[config.mk]
export PLATFORM = ihp-sg13g2
export DESIGN_NAME = ysyx_23060184_lsu
export DESIGN_NICKNAME = d
export VERILOG_FILES = /design/src/rtl/ysyx_23060184_lsu.sv
export SDC_FILE = /design/constraint.sdc
export NUM_CORES = 1
export LEC_CHECK = 0
export ABC_CLOCK_PERIOD_IN_PS = 3000
export BUFFER_PORTS_ARGS = -buffer_cell sg13g2_buf_4
export CORE_ASPECT_RATIO = 1.5
export CORE_MARGIN = 30
export CORE_UTILIZATION = 52
export CTS_CLUSTER_SIZE = 5
export DETAILED_ROUTE_END_ITERATION = 10
export PLACE_DENSITY = 0.8
export SYNTH_ARGS = -nofsm -noshare
export SYNTH_HDL_FRONTEND = slang
export SYNTH_SLANG_ARGS = --single-unit
[constraint.sdc]
create_clock -name clk -period 3 [get_ports clk]
set_clock_uncertainty 0.1 [all_clocks]
set_input_delay 0.3 -clock clk [delete_from_list [all_inputs] [get_ports clk]]
set_output_delay 0.3 -clock clk [all_outputs]
set_load 0.02 [all_outputs]
[src/rtl/ysyx_23060184_lsu.sv]
// ============================================================================
// Module      : ysyx_23060184_lsu
// Description : Load/store unit with one data-memory transaction at a time
//               over valid/ready request and response channels.
// Revision    : 1.0 - initial release
// ============================================================================
`default_nettype none

module ysyx_23060184_lsu #(
    parameter int DATA_WIDTH = 32
) (
    input  logic                    clk,
    input  logic                    rst,
    input  logic                    in_valid,
    output logic                    in_ready,
    input  logic                    in_wen,
    input  logic [2:0]              in_funct3,
    input  logic [DATA_WIDTH-1:0]   in_addr,
    input  logic [DATA_WIDTH-1:0]   in_wdata,
    output logic                    mem_req_valid,
    input  logic                    mem_req_ready,
    output logic                    mem_req_wen,
    output logic [DATA_WIDTH-1:0]   mem_req_addr,
    output logic [DATA_WIDTH-1:0]   mem_req_wdata,
    output logic [3:0]              mem_req_wstrb,
    input  logic                    mem_rsp_valid,
    output logic                    mem_rsp_ready,
    input  logic [DATA_WIDTH-1:0]   mem_rsp_rdata,
    input  logic                    mem_rsp_err,
    output logic                    out_valid,
    input  logic                    out_ready,
    output logic [DATA_WIDTH-1:0]   ReadData,
    output logic [1:0]              out_fault
);

    localparam logic [1:0] c_IDLE     = 2'd0;
    localparam logic [1:0] c_REQ      = 2'd1;
    localparam logic [1:0] c_WAIT_RSP = 2'd2;
    localparam logic [1:0] c_DONE     = 2'd3;

    localparam logic [1:0] c_FAULT_OK       = 2'b00;
    localparam logic [1:0] c_FAULT_MISALIGN = 2'b01;
    localparam logic [1:0] c_FAULT_BUS      = 2'b10;
    localparam logic [1:0] c_FAULT_ILLEGAL  = 2'b11;

    logic [1:0]            r_state;
    logic                  r_wen;
    logic [2:0]            r_funct3;
    logic [DATA_WIDTH-1:0] r_addr;
    logic [DATA_WIDTH-1:0] r_wdata;
    logic [3:0]            r_wstrb;
    logic [DATA_WIDTH-1:0] r_readData;
    logic [1:0]            r_fault;

    logic                  w_illegal;
    logic                  w_misaligned;
    logic [1:0]            w_off;
    logic [3:0]            w_strb;
    logic [DATA_WIDTH-1:0] w_wdataShift;
    logic [DATA_WIDTH-1:0] w_shifted;
    logic [DATA_WIDTH-1:0] w_loadData;
    logic                  w_inReq;

    // Accept-time decode of the incoming op; results are registered before use.
    always_comb begin
        w_off        = in_addr[1:0];
        w_illegal    = 1'b0;
        w_misaligned = 1'b0;
        w_strb       = 4'b0000;
        w_wdataShift = in_wdata << {w_off, 3'b000};
        if (in_wen) begin
            w_illegal = in_funct3[2] | (in_funct3[1:0] == 2'b11);
        end else begin
            w_illegal = (in_funct3 == 3'b011) | (in_funct3 == 3'b110) | (in_funct3 == 3'b111);
        end
        case (in_funct3[1:0])
            2'b01:   w_misaligned = in_addr[0];
            2'b10:   w_misaligned = (in_addr[1:0] != 2'b00);
            default: w_misaligned = 1'b0;
        endcase
        case (in_funct3[1:0])
            2'b00:   w_strb = 4'b0001 << w_off;
            2'b01:   w_strb = 4'b0011 << w_off;
            default: w_strb = 4'b1111;
        endcase
    end

    always_comb begin
        w_shifted  = mem_rsp_rdata >> {r_addr[1:0], 3'b000};
        w_loadData = w_shifted;
        case (r_funct3)
            3'b000:  w_loadData = {{(DATA_WIDTH-8){w_shifted[7]}}, w_shifted[7:0]};
            3'b100:  w_loadData = {{(DATA_WIDTH-8){1'b0}}, w_shifted[7:0]};
            3'b001:  w_loadData = {{(DATA_WIDTH-16){w_shifted[15]}}, w_shifted[15:0]};
            3'b101:  w_loadData = {{(DATA_WIDTH-16){1'b0}}, w_shifted[15:0]};
            default: w_loadData = w_shifted;
        endcase
    end

    always_ff @(posedge clk or posedge rst) begin
        if (rst) begin
            r_state    <= c_IDLE;
            r_wen      <= 1'b0;
            r_funct3   <= 3'b000;
            r_addr     <= '0;
            r_wdata    <= '0;
            r_wstrb    <= 4'b0000;
            r_readData <= '0;
            r_fault    <= c_FAULT_OK;
        end else begin
            case (r_state)
                c_IDLE: begin
                    if (in_valid) begin
                        r_wen      <= in_wen;
                        r_funct3   <= in_funct3;
                        r_addr     <= in_addr;
                        r_wdata    <= w_wdataShift;
                        r_wstrb    <= in_wen ? w_strb : 4'b0000;
                        r_readData <= '0;
                        if (w_illegal) begin
                            r_fault <= c_FAULT_ILLEGAL;
                            r_state <= c_DONE;
                        end else if (w_misaligned) begin
                            r_fault <= c_FAULT_MISALIGN;
                            r_state <= c_DONE;
                        end else begin
                            r_fault <= c_FAULT_OK;
                            r_state <= c_REQ;
                        end
                    end
                end
                c_REQ: begin
                    if (mem_req_ready) begin
                        r_state <= c_WAIT_RSP;
                    end
                end
                c_WAIT_RSP: begin
                    if (mem_rsp_valid) begin
                        if (mem_rsp_err) begin
                            r_fault    <= c_FAULT_BUS;
                            r_readData <= '0;
                        end else begin
                            r_fault    <= c_FAULT_OK;
                            r_readData <= r_wen ? '0 : w_loadData;
                        end
                        r_state <= c_DONE;
                    end
                end
                c_DONE: begin
                    if (out_ready) begin
                        r_state <= c_IDLE;
                    end
                end
                default: r_state <= c_IDLE;
            endcase
        end
    end

    // Request fields read as zero outside REQ so idle/reset values are clean.
    assign w_inReq       = (r_state == c_REQ);
    assign in_ready      = (r_state == c_IDLE);
    assign mem_req_valid = w_inReq;
    assign mem_req_wen   = w_inReq & r_wen;
    assign mem_req_addr  = w_inReq ? {r_addr[DATA_WIDTH-1:2], 2'b00} : '0;
    assign mem_req_wdata = (w_inReq & r_wen) ? r_wdata : '0;
    assign mem_req_wstrb = w_inReq ? r_wstrb : 4'b0000;
    assign mem_rsp_ready = (r_state == c_WAIT_RSP);
    assign out_valid     = (r_state == c_DONE);
    assign ReadData      = r_readData;
    assign out_fault     = r_fault;

endmodule

`default_nettype wire
# After elaboration in Yosys (flattened, before gate mapping)
# Cells that the tools add are included.
[op_classes] n_eq_ne=16 n_shift=4 mux=26 n_bitwise=4 reduce_logical=8
[ops] cell="two-way mux 32 bit" count=6
[ops] cell="one-hot mux 32 bit (4 select lines)" count=1
[ops] cell="one-hot mux 32 bit (2 select lines)" count=1
[ops] cell="left shift 32 x 5 -> 32 bit" count=1
[ops] cell="right shift 32 x 5 -> 32 bit" count=1
[ops] cell="two-way mux 2 bit" count=10
[ops] cell="== test 3 bit, second input constant" count=4
[ops] cell="== test 2 bit, second input constant" count=4
[ops] cell="two-way mux 4 bit" count=2
[ops] cell="one-hot mux 2 bit (4 select lines)" count=1
[ops] cell="one-hot mux 4 bit (2 select lines)" count=1
[ops] cell="!= test 2 bit, second input constant" count=3
[ops] cell="== test 2 x 1 -> 1 bit, second input constant" count=2
[ops] cell="logical NOT 2 bit" count=2
[ops] cell="one-hot mux 2 bit (2 select lines)" count=1
[ops] cell="AND reduction 4 bit" count=1
[ops] cell="nonzero test 2 bit" count=2
[ops] cell="left shift 1 x 2 -> 4 bit, first input constant" count=1
[ops] cell="left shift 2 x 2 -> 4 bit, first input constant" count=1
[ops] cell="== test 3 x 1 -> 1 bit, second input constant" count=1
[ops] cell="== test 3 x 2 -> 1 bit, second input constant" count=1
[ops] cell="logical NOT 3 bit" count=1
[ops] cell="bitwise OR 1 bit" count=3
[ops] cell="AND reduction 3 bit" count=1
[ops] cell="other kinds (5)" count=6
[word_totals] reg_bits=108 out_inout_bits=107 word_cells=66

# Logic depth before layout (Yosys ltp)
# Gate-level depths: netlist of the first run.
[depth] ltp_word=7 ltp_mapped=8

# Worst setup path after synthesis of the first run
# No wires, ideal clock.
[synth_timing] path_kind="register -> output" startpoint="reg r_state[0]" endpoint="out mem_req_wdata[17]" arrival_ps=969 slack_ps=1631 stages_incl_launch_ff=8 path_buffers=4 path_cell_list="dfrbpq_1 buf_8 nor2b_1 buf_2 and2_1 buf_2 buf_1 and2_1"
[synth_via] elab_chain_len=3
[synth_lines] element="start: declaration" line="46" rtl="logic [1:0] r_state;"
[synth_lines] element="start signal: assignment" line="102" rtl="r_state <= c_IDLE;"
[synth_lines] element="start signal: assignment" line="122" rtl="r_state <= c_DONE;"
[synth_lines] element="start signal: assignment" line="125" rtl="r_state <= c_DONE;"
[synth_lines] element="== test 2 x 1 -> 1 bit" line="160" rtl="assign w_inReq = (r_state == c_REQ);"
[synth_lines] element="AND 1 bit"
[synth_lines] element="named net mem_req_wen" line="22" rtl="output logic mem_req_wen,"
[synth_lines] element="two-way mux 32 bit" line="165" rtl="assign mem_req_wdata = (w_inReq & r_wen) ? r_wdata : '0;"
[synth_lines] element="end: declaration" line="24" rtl="output logic [DATA_WIDTH-1:0] mem_req_wdata,"
# The timed path passes the listed nets, and every way through them passes these cells.

# Worst setup path in the final report of the first run
[layout_timing] startpoint="reg r_state[0]" endpoint="out mem_req_wdata[25]"
[layout_via] elab_chain_len=3
[layout_lines] element="== test 2 x 1 -> 1 bit" line="160"
[layout_lines] element="AND 1 bit" line="165"
[layout_lines] element="two-way mux 32 bit" line="165"
# Every way passes these cells.

==> summary.txt, run 1 <==
Status
  • Status: complete, but fails checks
  • Failing checks: fanout limit

Global route
  • Gr ovfl total: 0
  • Initial antenna violation count: 0
  • Vias in the first global route: 5252
  • First-pass GRT wire length: 41370 µm
  • Total GRT Usage: 0.09169
  • Largest net degree at the start of global routing: 17

Clock tree
  • TritonCTS Sinks: about 110
  • CTS root buf: buf_8
  • Setup bufs post-CTS: 0
  • CTS tree: built
  • CTS Hold Bufs: 0
  • CTS clk-pin slew, worst paths: ~0.03 ns
  • CTS buffer count: 17
  • Clock buffer depth: 2
  • Cts repair resizes: 0
  • H-tree Lvls: 4
  • Worst skew pair latency: 0.30 ns

Timing
  • Unrepaired setup endpoints after global routing: no
  • Final hold viol count: 0
  • Slew HR: 0.8522
  • Minimum clock period: 2.118 ns
  • Pins Over Slew Limit: 0
  • TNS Setup: 0 ns
  • Measured slew at the worst slew-check pin: 0.3706 ns
  • Max Fclk: 472.2 MHz
  • Max-fanout violation count: 1
  • Period utilisation layout: 0.7060
  • Fin worst setup slack: 0.8821 ns
  • Final setup fails: 0

Logic synthesis
  • Synth Instances: 580
  • Warning count from the yosys run: 1
  • Post-synthesis register bit count: around 110
  • Post-synth top area share: 0.5071
  • Distinct cells, synth: 31
  • Leading post-synthesis cells by cell area: dfrbpq_1 (51%), mux2_1 (15%), and2_1 (7.5%)
  • Avg Cell Area, Syn: around 18 µm²
  • Syn Std Cell Area: roughly 10000 µm²
  • Sequential area share after synthesis: 0.5071
  • Yosys top cell by area: dfrbpq_1

Flow run
  • Max-Cap Viols: 0

Setup path
  • Worst Setup Start Kind: flip-flop
  • Max FO, Critical Path: 8
  • Worst-path cell chain: nor2b_1 -> and2_1 -> buf_1 -> buf_1 -> buf_1 -> and2_1 -> buf_4
  • CP max stage delay: 0.24 ns
  • Critical Path AT: between 1.5 and 2 ns
  • Critical path's slowest cell: dfrbpq_1
  • CP dominant cell by count: buf_1
  • Buffers plus inverters on the worst setup path: 4
  • Kind of critical path: reg2out
  • Kind of cell adding the most delay to the critical path: buffers and inverters
  • Critical Path RT: 2.60 ns
  • Setup crit end kind: output pin

Place
  • Pre-CTS WS: 1.187 ns
  • GPL Wtd Cong: 0.6073
  • Post-DP HPWL: roughly 24000 µm
  • IO buf count: 211

Power and ir drop
  • Maximum vdd ir drop: 5415 µV
  • PwrDens: 438.9 nW/µm²
  • Static Leakage: ~0.46 µW

Cells and area
  • Antenna cells: 0
  • Share of cells above drive strength 1: 0.2796
  • P&R area growth vs syn: 36.88%
  • Final #Nets: 942

Route
  • Post-Route WL: 28020 µm
  • Vias: 5058
  • DRC: 0
  • DRT iter0 DRCs: approximately 300
  • Vias per Instance: 6.043
  • Routed wl Metal3: 11710 µm
  • Wire length on Metal2: roughly 15000 µm
  • Routed wl Metal4: 1036 µm
  • Top routing layer used: Metal5
  • Wirelength per Cell: 33.47 µm
  • Drt first pass iters: 4
  • Post-route ant nets: 0

Floorplanning
  • Chip width: between 150 and 200 µm
  • Ports: 214
  • Standard-cell rows: between 40 and 50
  • Die Area: 41020 µm²
  • Core area: 19600 µm²
  • Well Taps: 0
  • Initial core utilization: 0.5325
  • Chip height: 233.5 µm

Hold path
  • Worst min path class: in2reg
## report_power, final
group / switching [µW] / internal, µW
Combinational: 903 / 983
Clock: 409 / 802
Sequential: 270 / 2900
Total: 1580 / 4690
## layout by cell type, fill, tap and decap left out, types with 2 or more instances in the layout
cell        n
tielo       2
nand3_1    18
or2_1       3
nand2_1    68
nor2b_1    10
inv_1      17
a22oi_1    25
dfrbpq_1  108
nor3_1      9
and2_1     86
buf_16     16
mux2_1     89
buf_1      72
a21o_1      9
inv_2       2
nor2_1      6
o21ai_1    43
nand2b_1    4
buf_4     211
a21oi_1    29
## synthesized netlist by cell type, drive strengths merged
| cell | count |
|---|---|
| a21oi | 29 |
| and2 | 86 |
| a221oi | 1 |
| inv | 15 |
| a21o | 9 |
| dfrbpq | 108 |
| or3 | 1 |
| mux4 | 1 |
| nand2 | 68 |
| or4 | 1 |
| mux2 | 90 |
| tielo | 1 |
| buf | 48 |
| or2 | 3 |
| nand2b | 5 |
| nand3 | 18 |
| nor2b | 10 |
| nor4 | 1 |
| a22oi | 25 |
| o21ai | 43 |
| nor2 | 6 |
| nor3 | 10 |
| nand3b | 1 |
## flip-flops by register name (all words and copies together) (netlist names)
register   count
r_wdata       32
r_funct3       3
r_state        2
r_wstrb        4
r_addr        32
ReadData      32
r_wen          1
out_fault      2
## layout make-up
cell class | instances | area [µm²]
clock buffer | 17 | 749.3
clock inverter | 4 | 21.77
fill | 855 | 5313
inverter | 15 | 85.28
multi-input combinational | 408 | 4536
sequential | 108 | 5291
tie | 2 | 14.52
timing repair buffer | 283 | 3585
## logic make-up (layout without fill, tap and decap cells)
logic type      after synthesis  after routing  synth area share
mux                          91             91            0.1603
flops                       108            108            0.5071
other cells                   1              2         0.0006956
compound gates              107            107            0.1009
simple gates                210            210            0.1734
buf+inv                      63            319           0.05756
## metrics by stage
| step | hold slack [ns] | util | area [µm²] | cells | total power, µW |
|---|---|---|---|---|---|
| detailed placement | 0.1750 | 0.6895 | 13510 | 816 | 5082 |
| global placement | 0.1727 | 0.6895 | 13510 | 816 | 5009 |
| CTS | 0.05191 | 0.7289 | 14280 | 837 | 6310 |
| floorplan | 0.1610 | - | 10440 | 581 | 4292 |
| global route | 0.05467 | 0.7289 | 14280 | 837 | 6552 |
| finish | 0.08832 | 0.7289 | 14280 | 837 | 6268 |
## path summary, 6_finish.rpt
kind / start / depth (start not counted) / endpoint / slack, ns
worst max-delay path: r_state[0] / 7 / mem_req_wdata[25] / 0.88
worst min-delay path: in_addr[20] / 2 / r_addr[20] / 0.09
worst max register to register: r_addr[0] / 8 / ReadData[10] / 1.18
worst min register to register: r_wdata[3] / 2 / r_wdata[3] / 0.18
max in group asynchronous: rst / 5 / r_wdata[4] / 1.83
min in group asynchronous: rst / 2 / r_state[0] / 0.17
## metal layers
metal | GRT usage | up-vias
Metal5 | 0 | -
Metal4 | 0.002600 | 2
Metal3 | 0.1339 | 125
Metal2 | 0.2427 | 2352
Metal1 | - | 2579
Power figures use the tool's default switching activity.
==> run 2: changes to the inputs <==
Settings changed: ABC_CLOCK_PERIOD_IN_PS 3000 to 1740, CORE_UTILIZATION 52 to 47, PLACE_DENSITY 0.8 to 0.76.
Clock period 3 ns to 1.74 ns, I/O delays scaled along.
==> summary.txt, run 2 (same netlist as run 1, synthesis figures left out) <==
Timing
  • Pins Over Slew Limit: 0 (unchanged)
  • Max Fclk: ~620 MHz
  • TNS Setup: 0 ns (unchanged)
  • Final setup fails: 0 (unchanged)
  • Unrepaired setup endpoints after global routing: no
  • Final hold viol count: 0 (unchanged)
  • Minimum clock period: 1.612 ns
  • Worst hold slack: 0.01695 ns (-0.07138 ns)
  • Measured slew at the worst slew-check pin: 0.3406 ns (-0.02997 ns)
  • Period utilisation layout: 0.9264
  • Slew HR: 0.8641 (+0.01195)
  • Max-fanout violation count: 1 (unchanged)

Setup path
  • Critical Path AT: 1.34 ns (-0.38 ns)
  • CP max stage delay: 0.21 ns (-0.03 ns)
  • Critical path's slowest cell: dfrbpq_2
  • Critical Path RT: 1.47 ns (-1.13 ns)
  • Kind of critical path: reg2out
  • Setup crit end kind: output pin
  • Worst Setup Start Kind: flip-flop
  • FF-to-FF path depth: 5 (-3)
  • Max FO, Critical Path: 8 (unchanged)
  • Worst-path cell chain: nor2b_2 -> buf_4 -> buf_2 -> buf_2 -> buf_2 -> and2_1 -> buf_4
  • CP dominant cell by count: buf_2

Status
  • Failing checks: fanout limit
  • Status: complete, but fails checks

Cells and area
  • FILL cells: 949 (+11%)
  • P&R area growth vs syn: 46.51%
  • Share of cells above drive strength 1: 0.2772 (-0.002408)
  • Fin util: 0.6966 (-0.03229)
  • Commonest non-fill, non-tap cell in the layout: buf_4
  • Final #Nets: 1007 (+6.9%)
  • Antenna cells: 0 (unchanged)
  • Commonest non-fill, non-tap cells in the layout: buf_4 (214), dfrbpq_1 (107), mux2_1 (89)

Clock tree
  • CTS buffer count: 17 (unchanged)
  • Clock buffer depth: 2 (unchanged)
  • CTS clk-pin slew, worst paths: 0.03 ns (about the same)
  • CTS tree: built
  • Setup bufs post-CTS: 0 (unchanged)
  • TritonCTS Sinks: 108 (unchanged)
  • H-tree Lvls: 4 (unchanged)
  • Worst skew pair latency: 0.30 ns (about the same)
  • CTS root buf: buf_8

Floorplanning
  • Chip width: 181.7 µm (+3.4%)
  • Ports: 214 (unchanged)
  • Well Taps: 0 (unchanged)
  • Chip height: 242.5 µm (+3.9%)
  • Initial core utilization: 0.4754 (-0.05705)
  • Core area: 21950 µm² (+12%)
  • Standard-cell rows: 48 (+6.7%)
  • Die Area: 44050 µm² (+7.4%)

Route
  • Vias: 5472 (+8.2%)
  • Post-route ant nets: 0 (unchanged)
  • Vias per Instance: 6.067 (+0.39%)
  • DRC: 0 (unchanged)
  • DRT iter0 DRCs: 272 (-11%)
  • Post-Route WL: 29920 µm (+6.8%)
  • Drt first pass iters: 4 (unchanged)
  • Wirelength per Cell: 33.17 µm (-0.92%)

Place
  • IO buf count: 211 (unchanged)
  • GPL Wtd Cong: 0.5952 (-2.0%)
  • Post-DP HPWL: 24740 µm (+4.0%)

Global route
  • First-pass GRT wire length: 43410 µm (+4.9%)
  • Initial antenna violation count: 0 (unchanged)
  • Total GRT Usage: 0.08927 (-0.002418)
  • Largest net degree at the start of global routing: 17 (unchanged)
  • Gr ovfl total: 0 (unchanged)
  • Vias in the first global route: 5513 (+5.0%)

Hold path
  • WHS Path Cells: 3 (+1)
  • Worst min path class: in2reg

Power and ir drop
  • PwrDens: 719.8 nW/µm² (+64%)
  • Final Total Pwr: 11000 µW (+76%)
  • Maximum vdd ir drop: 12110 µV (+120%)
  • Static Leakage: 0.5763 µW (+24%)

Flow run
  • Max-Cap Viols: 0 (unchanged)
==> run 2: through the flow <==
stage               setup WS (ns)  std cells  area, µm²
floorplan                  0.3125        581      10440
global placement           0.3300        829      13650
detailed placement         0.2273        829      13650
CTS                       0.02065        902      15280
global route              0.01279        902      15290
finish                     0.1280        902      15290
==> run 2: where the power goes <==
part / total [µW] / internal (µW) / switching (µW)
clock network: 2090 / 1380 / 709
logic: 3430 / 1820 / 1610
registers: 5480 / 5000 / 477
total: 11000 / 8210 / 2790
==> run 2: path summary, 6_finish.rpt <==
kind                               from                to  slack (ns)
max in group asynchronous           rst       r_wdata[13]        0.93
min in group asynchronous           rst      ReadData[15]        0.20
max                          r_state[0]  mem_req_addr[10]        0.13
min                        in_wdata[13]       r_wdata[21]        0.02
min reg2reg                 r_wdata[21]       r_wdata[21]        0.18
max reg2reg                  r_state[1]         r_addr[5]        0.28
==> run 2: area by class of cell <==
| type | count | area [µm²] | area share |
|---|---|---|---|
| Clock buffer | 17 | 749.3 | 0.04902 |
| Clock inverter | 4 | 21.77 | 0.001424 |
| Inverter | 15 | 87.09 | 0.005697 |
| Multi-Input combinational cell | 408 | 4541 | 0.2971 |
| Sequential cell | 108 | 5293 | 0.3462 |
| Tie cell | 2 | 14.52 | 0.0009494 |
| Timing Repair Buffer | 348 | 4581 | 0.2997 |
==> run 2: critical path: cells and delay by family, from the launching register on <==
| family | cells | cell delay [ns] |
|---|---|---|
| flip-flops | 1 | 0.21 |
| buffers and inverters | 5 | 0.58 |
| AND/OR/NAND/NOR | 2 | 0.24 |
==> run 2: repair_timing <==
action,CTS,global route
gates resized for setup,4,4
endpoints found under the setup margin,15,21
hold endpoints to repair,53,0
hold buffers,52,0
==> run 2: routing by layer <==
| metal | share of wire | track usage | wire length [µm] | vias to the layer above |
|---|---|---|---|---|
| Metal1 | - | - | - | 2714 |
| Metal4 | 0.049 | 0.007275 | 1465 | 2 |
| Metal3 | 0.41 | 0.1302 | 12420 | 167 |
| Metal2 | 0.54 | 0.2325 | 16020 | 2589 |
| Metal5 | 0.00040 | 0 | 12 | - |
==> run 3: changes to the inputs <==
Settings changed: PLACE_DENSITY 0.76 to 0.79, SLEW_MARGIN set to 20.
==> summary.txt, run 3 (same netlist as run 1, synthesis figures left out) <==
Status
  • Status: complete, but fails checks
  • Failing checks: fanout limit

Power and ir drop
  • Static Leakage: 0.5787 µW (+0.41%)
  • Maximum vdd ir drop: 8273 µV (-32%)
  • PwrDens: 721.0 nW/µm² (+0.16%)

Setup path
  • R2r setup slk: 0.24 ns (-0.04 ns)
  • Critical Path AT: 1.36 ns (+0.02 ns)
  • Setup crit end: mem_req_wdata[11]
  • Worst Setup Start Kind: flip-flop
  • Critical Path RT: 1.47 ns (about the same)
  • CP max stage delay: 0.25 ns (+0.04 ns)
  • Max FO, Critical Path: 7 (-1)
  • R2r endpoint: r_addr[16]
  • Reg2reg start: r_state[1]
  • Crit path depth: 6 (-1)
  • Critical path's slowest cell: dfrbpq_1
  • Setup crit end kind: output pin
  • Critical Path Start: r_state[0]
  • Kind of cell adding the most delay to the critical path: simple AND/OR/NAND/NOR gates
  • CP dominant cell by count: buf_1
  • FF-to-FF path depth: 5 (unchanged)
  • Buffers plus inverters on the worst setup path: 3 (-2)
  • Worst-path cell chain: nor2b_2 -> and2_2 -> buf_1 -> buf_1 -> and2_1 -> buf_4
  • Kind of critical path: reg2out

Timing
  • Unrepaired setup endpoints after global routing: no
  • Final setup fails: 0 (unchanged)
  • TNS Setup: 0 ns (unchanged)
  • Final hold viol count: 0 (unchanged)
  • Max-fanout violation count: 1 (unchanged)
  • Max Fclk: 613.1 MHz (-1.2%)
  • Slew HR: 0.8582 (-0.005987)
  • Fin worst setup slack: 0.1090 ns (-0.01901 ns)
  • Measured slew at the worst slew-check pin: 0.3557 ns (+0.01501 ns)
  • Minimum clock period: 1.631 ns (+0.01901 ns)
  • Period utilisation layout: 0.9374 (+0.01092)
  • Pins Over Slew Limit: 0 (unchanged)

Floorplanning
  • Initial core utilization: 0.4754 (unchanged)
  • Die Area: 44050 µm² (unchanged)
  • Well Taps: 0 (unchanged)
  • Ports: 214 (unchanged)
  • Chip width: 181.7 µm (unchanged)
  • Chip height: 242.5 µm (unchanged)
  • Core area: 21950 µm² (unchanged)
  • Standard-cell rows: 48 (unchanged)

Route
  • Vias: 5355 (-2.1%)
  • Wirelength per Cell: 33.10 µm (-0.20%)
  • Post-Route WL: 29660 µm (-0.86%)
  • DRC: 0 (unchanged)
  • Routed wl Metal4: 880 µm (-40%)
  • Post-route ant nets: 0 (unchanged)
  • Wire length on Metal2: 17000 µm (+6.1%)
  • DRT iter0 DRCs: 293 (+7.7%)
  • Vias per Instance: 5.977 (-1.5%)
  • Drt first pass iters: 4 (unchanged)
  • Routed wl Metal3: 11780 µm (-5.1%)

Cells and area
  • Commonest non-fill, non-tap cell in the layout: buf_4
  • Register area: 5291 µm² (about the same)
  • Antenna cells: 0 (unchanged)
  • Multi-input combinational cell area: 4541 µm² (unchanged)
  • FILL cells: 969 (+2.1%)
  • Commonest non-fill, non-tap cells in the layout: buf_4 (212), dfrbpq_1 (108), mux2_1 (89)
  • P&R area growth vs syn: 45.56%
  • Final #Nets: 1001 (-0.60%)
  • Share of cells above drive strength 1: 0.2768 (-0.0003761)

Clock tree
  • CTS buffer count: 17 (unchanged)
  • H-tree Lvls: 4 (unchanged)
  • Setup bufs post-CTS: 0 (unchanged)
  • Clock buffer depth: 2 (unchanged)
  • CTS root buf: buf_8
  • CTS tree: built
  • Worst skew pair latency: 0.29 ns (about the same)
  • CTS clk-pin slew, worst paths: 0.03 ns (about the same)
  • TritonCTS Sinks: 108 (unchanged)

Global route
  • Largest net degree at the start of global routing: 17 (unchanged)
  • Vias in the first global route: 5434 (-1.4%)
  • Gr ovfl total: 0 (unchanged)
  • First-pass GRT wire length: 42800 µm (-1.4%)
  • Total GRT Usage: 0.08839 (-0.0008823)
  • Initial antenna violation count: 0 (unchanged)

Place
  • GPL Wtd Cong: 0.6005 (+0.89%)
  • Post-DP HPWL: 24570 µm (-0.69%)
  • Pre-CTS WS: 0.2885 ns (+0.06128 ns)
  • IO buf count: 211 (unchanged)

Flow run
  • Max-Cap Viols: 0 (unchanged)

Hold path
  • WHS Path Cells: 3 (unchanged)
  • Worst min path class: in2reg
## run 3: cell types whose count changed in the layout (fill, tap and decap cells not counted)
cell | previous run | this run
buf_8 | 2 | 1
dfrbpq_2 | 1 | 0
dlygate4sd3_1 | 52 | 49
dfrbpq_1 | 107 | 108
buf_2 | 8 | 10
buf_4 | 214 | 212
buf_1 | 73 | 71
## run 3: tightest hold or removal path: stages
cell	delay (ns)
buf_4	0.06
nand3_1	0.04
nand3_1	0.08
## run 3: timing repair
item | in CTS | in global routing
gates resized for setup | 3 | 5
endpoints found under the hold margin | 49 | 1
setup endpoints to repair | 23 | 29
hold buffers | 48 | 1
## run 3: report_power, final
group	total (µW)	switching (µW)	internal [µW]
combinational	3420	1620	1800
sequential	5470	465	5000
clock	2070	685	1380
total	11000	2770	8180
## run 3: worst min-delay path by stage
stage                     slack [ns]            to               from
after global routing           0.003  ReadData[26]  mem_rsp_rdata[26]
after global placement          0.17   r_wdata[17]        r_wdata[17]
after CTS                     0.0005   r_funct3[0]       in_funct3[0]
after floorplan                 0.16    r_wdata[0]         r_wdata[0]
final                           0.01  ReadData[25]  mem_rsp_rdata[25]
after detailed placement        0.18    r_wstrb[3]         r_wstrb[3]
## run 3: final cells by class
| class | instances | area share |
|---|---|---|
| flip-flops and latches | 108 | 0.3483 |
| repair buffers | 342 | 0.2952 |
| inverters | 15 | 0.005734 |
| multi-input cells | 408 | 0.2990 |
| tie cells | 2 | 0.0009557 |
| clock inverters | 4 | 0.001434 |
| clock buffers | 17 | 0.04934 |
## run 3: stage by stage
step / instance area (µm²) / hold slack [ns] / total power [µW] / instances / utilization
4_1_cts: 15160 / 0.0005322 / 10970 / 895 / 0.6908
6_report: 15190 / 0.01295 / 10950 / 896 / 0.6920
3_3_place_gp: 13600 / 0.1732 / 8687 / 826 / 0.6197
5_1_grt: 15190 / 0.002805 / 11420 / 896 / 0.6920
3_5_place_dp: 13600 / 0.1781 / 8788 / 826 / 0.6197
2_1_floorplan: 10440 / 0.1610 / 7386 / 581 / -
## run 3: routing by layer
layer   up-vias  share of wire  GRT usage
Metal1     2697              -          -
Metal2     2517           0.57     0.2444
Metal5        -              0          0
Metal3      141           0.40     0.1232
Metal4        0          0.030  0.0004042
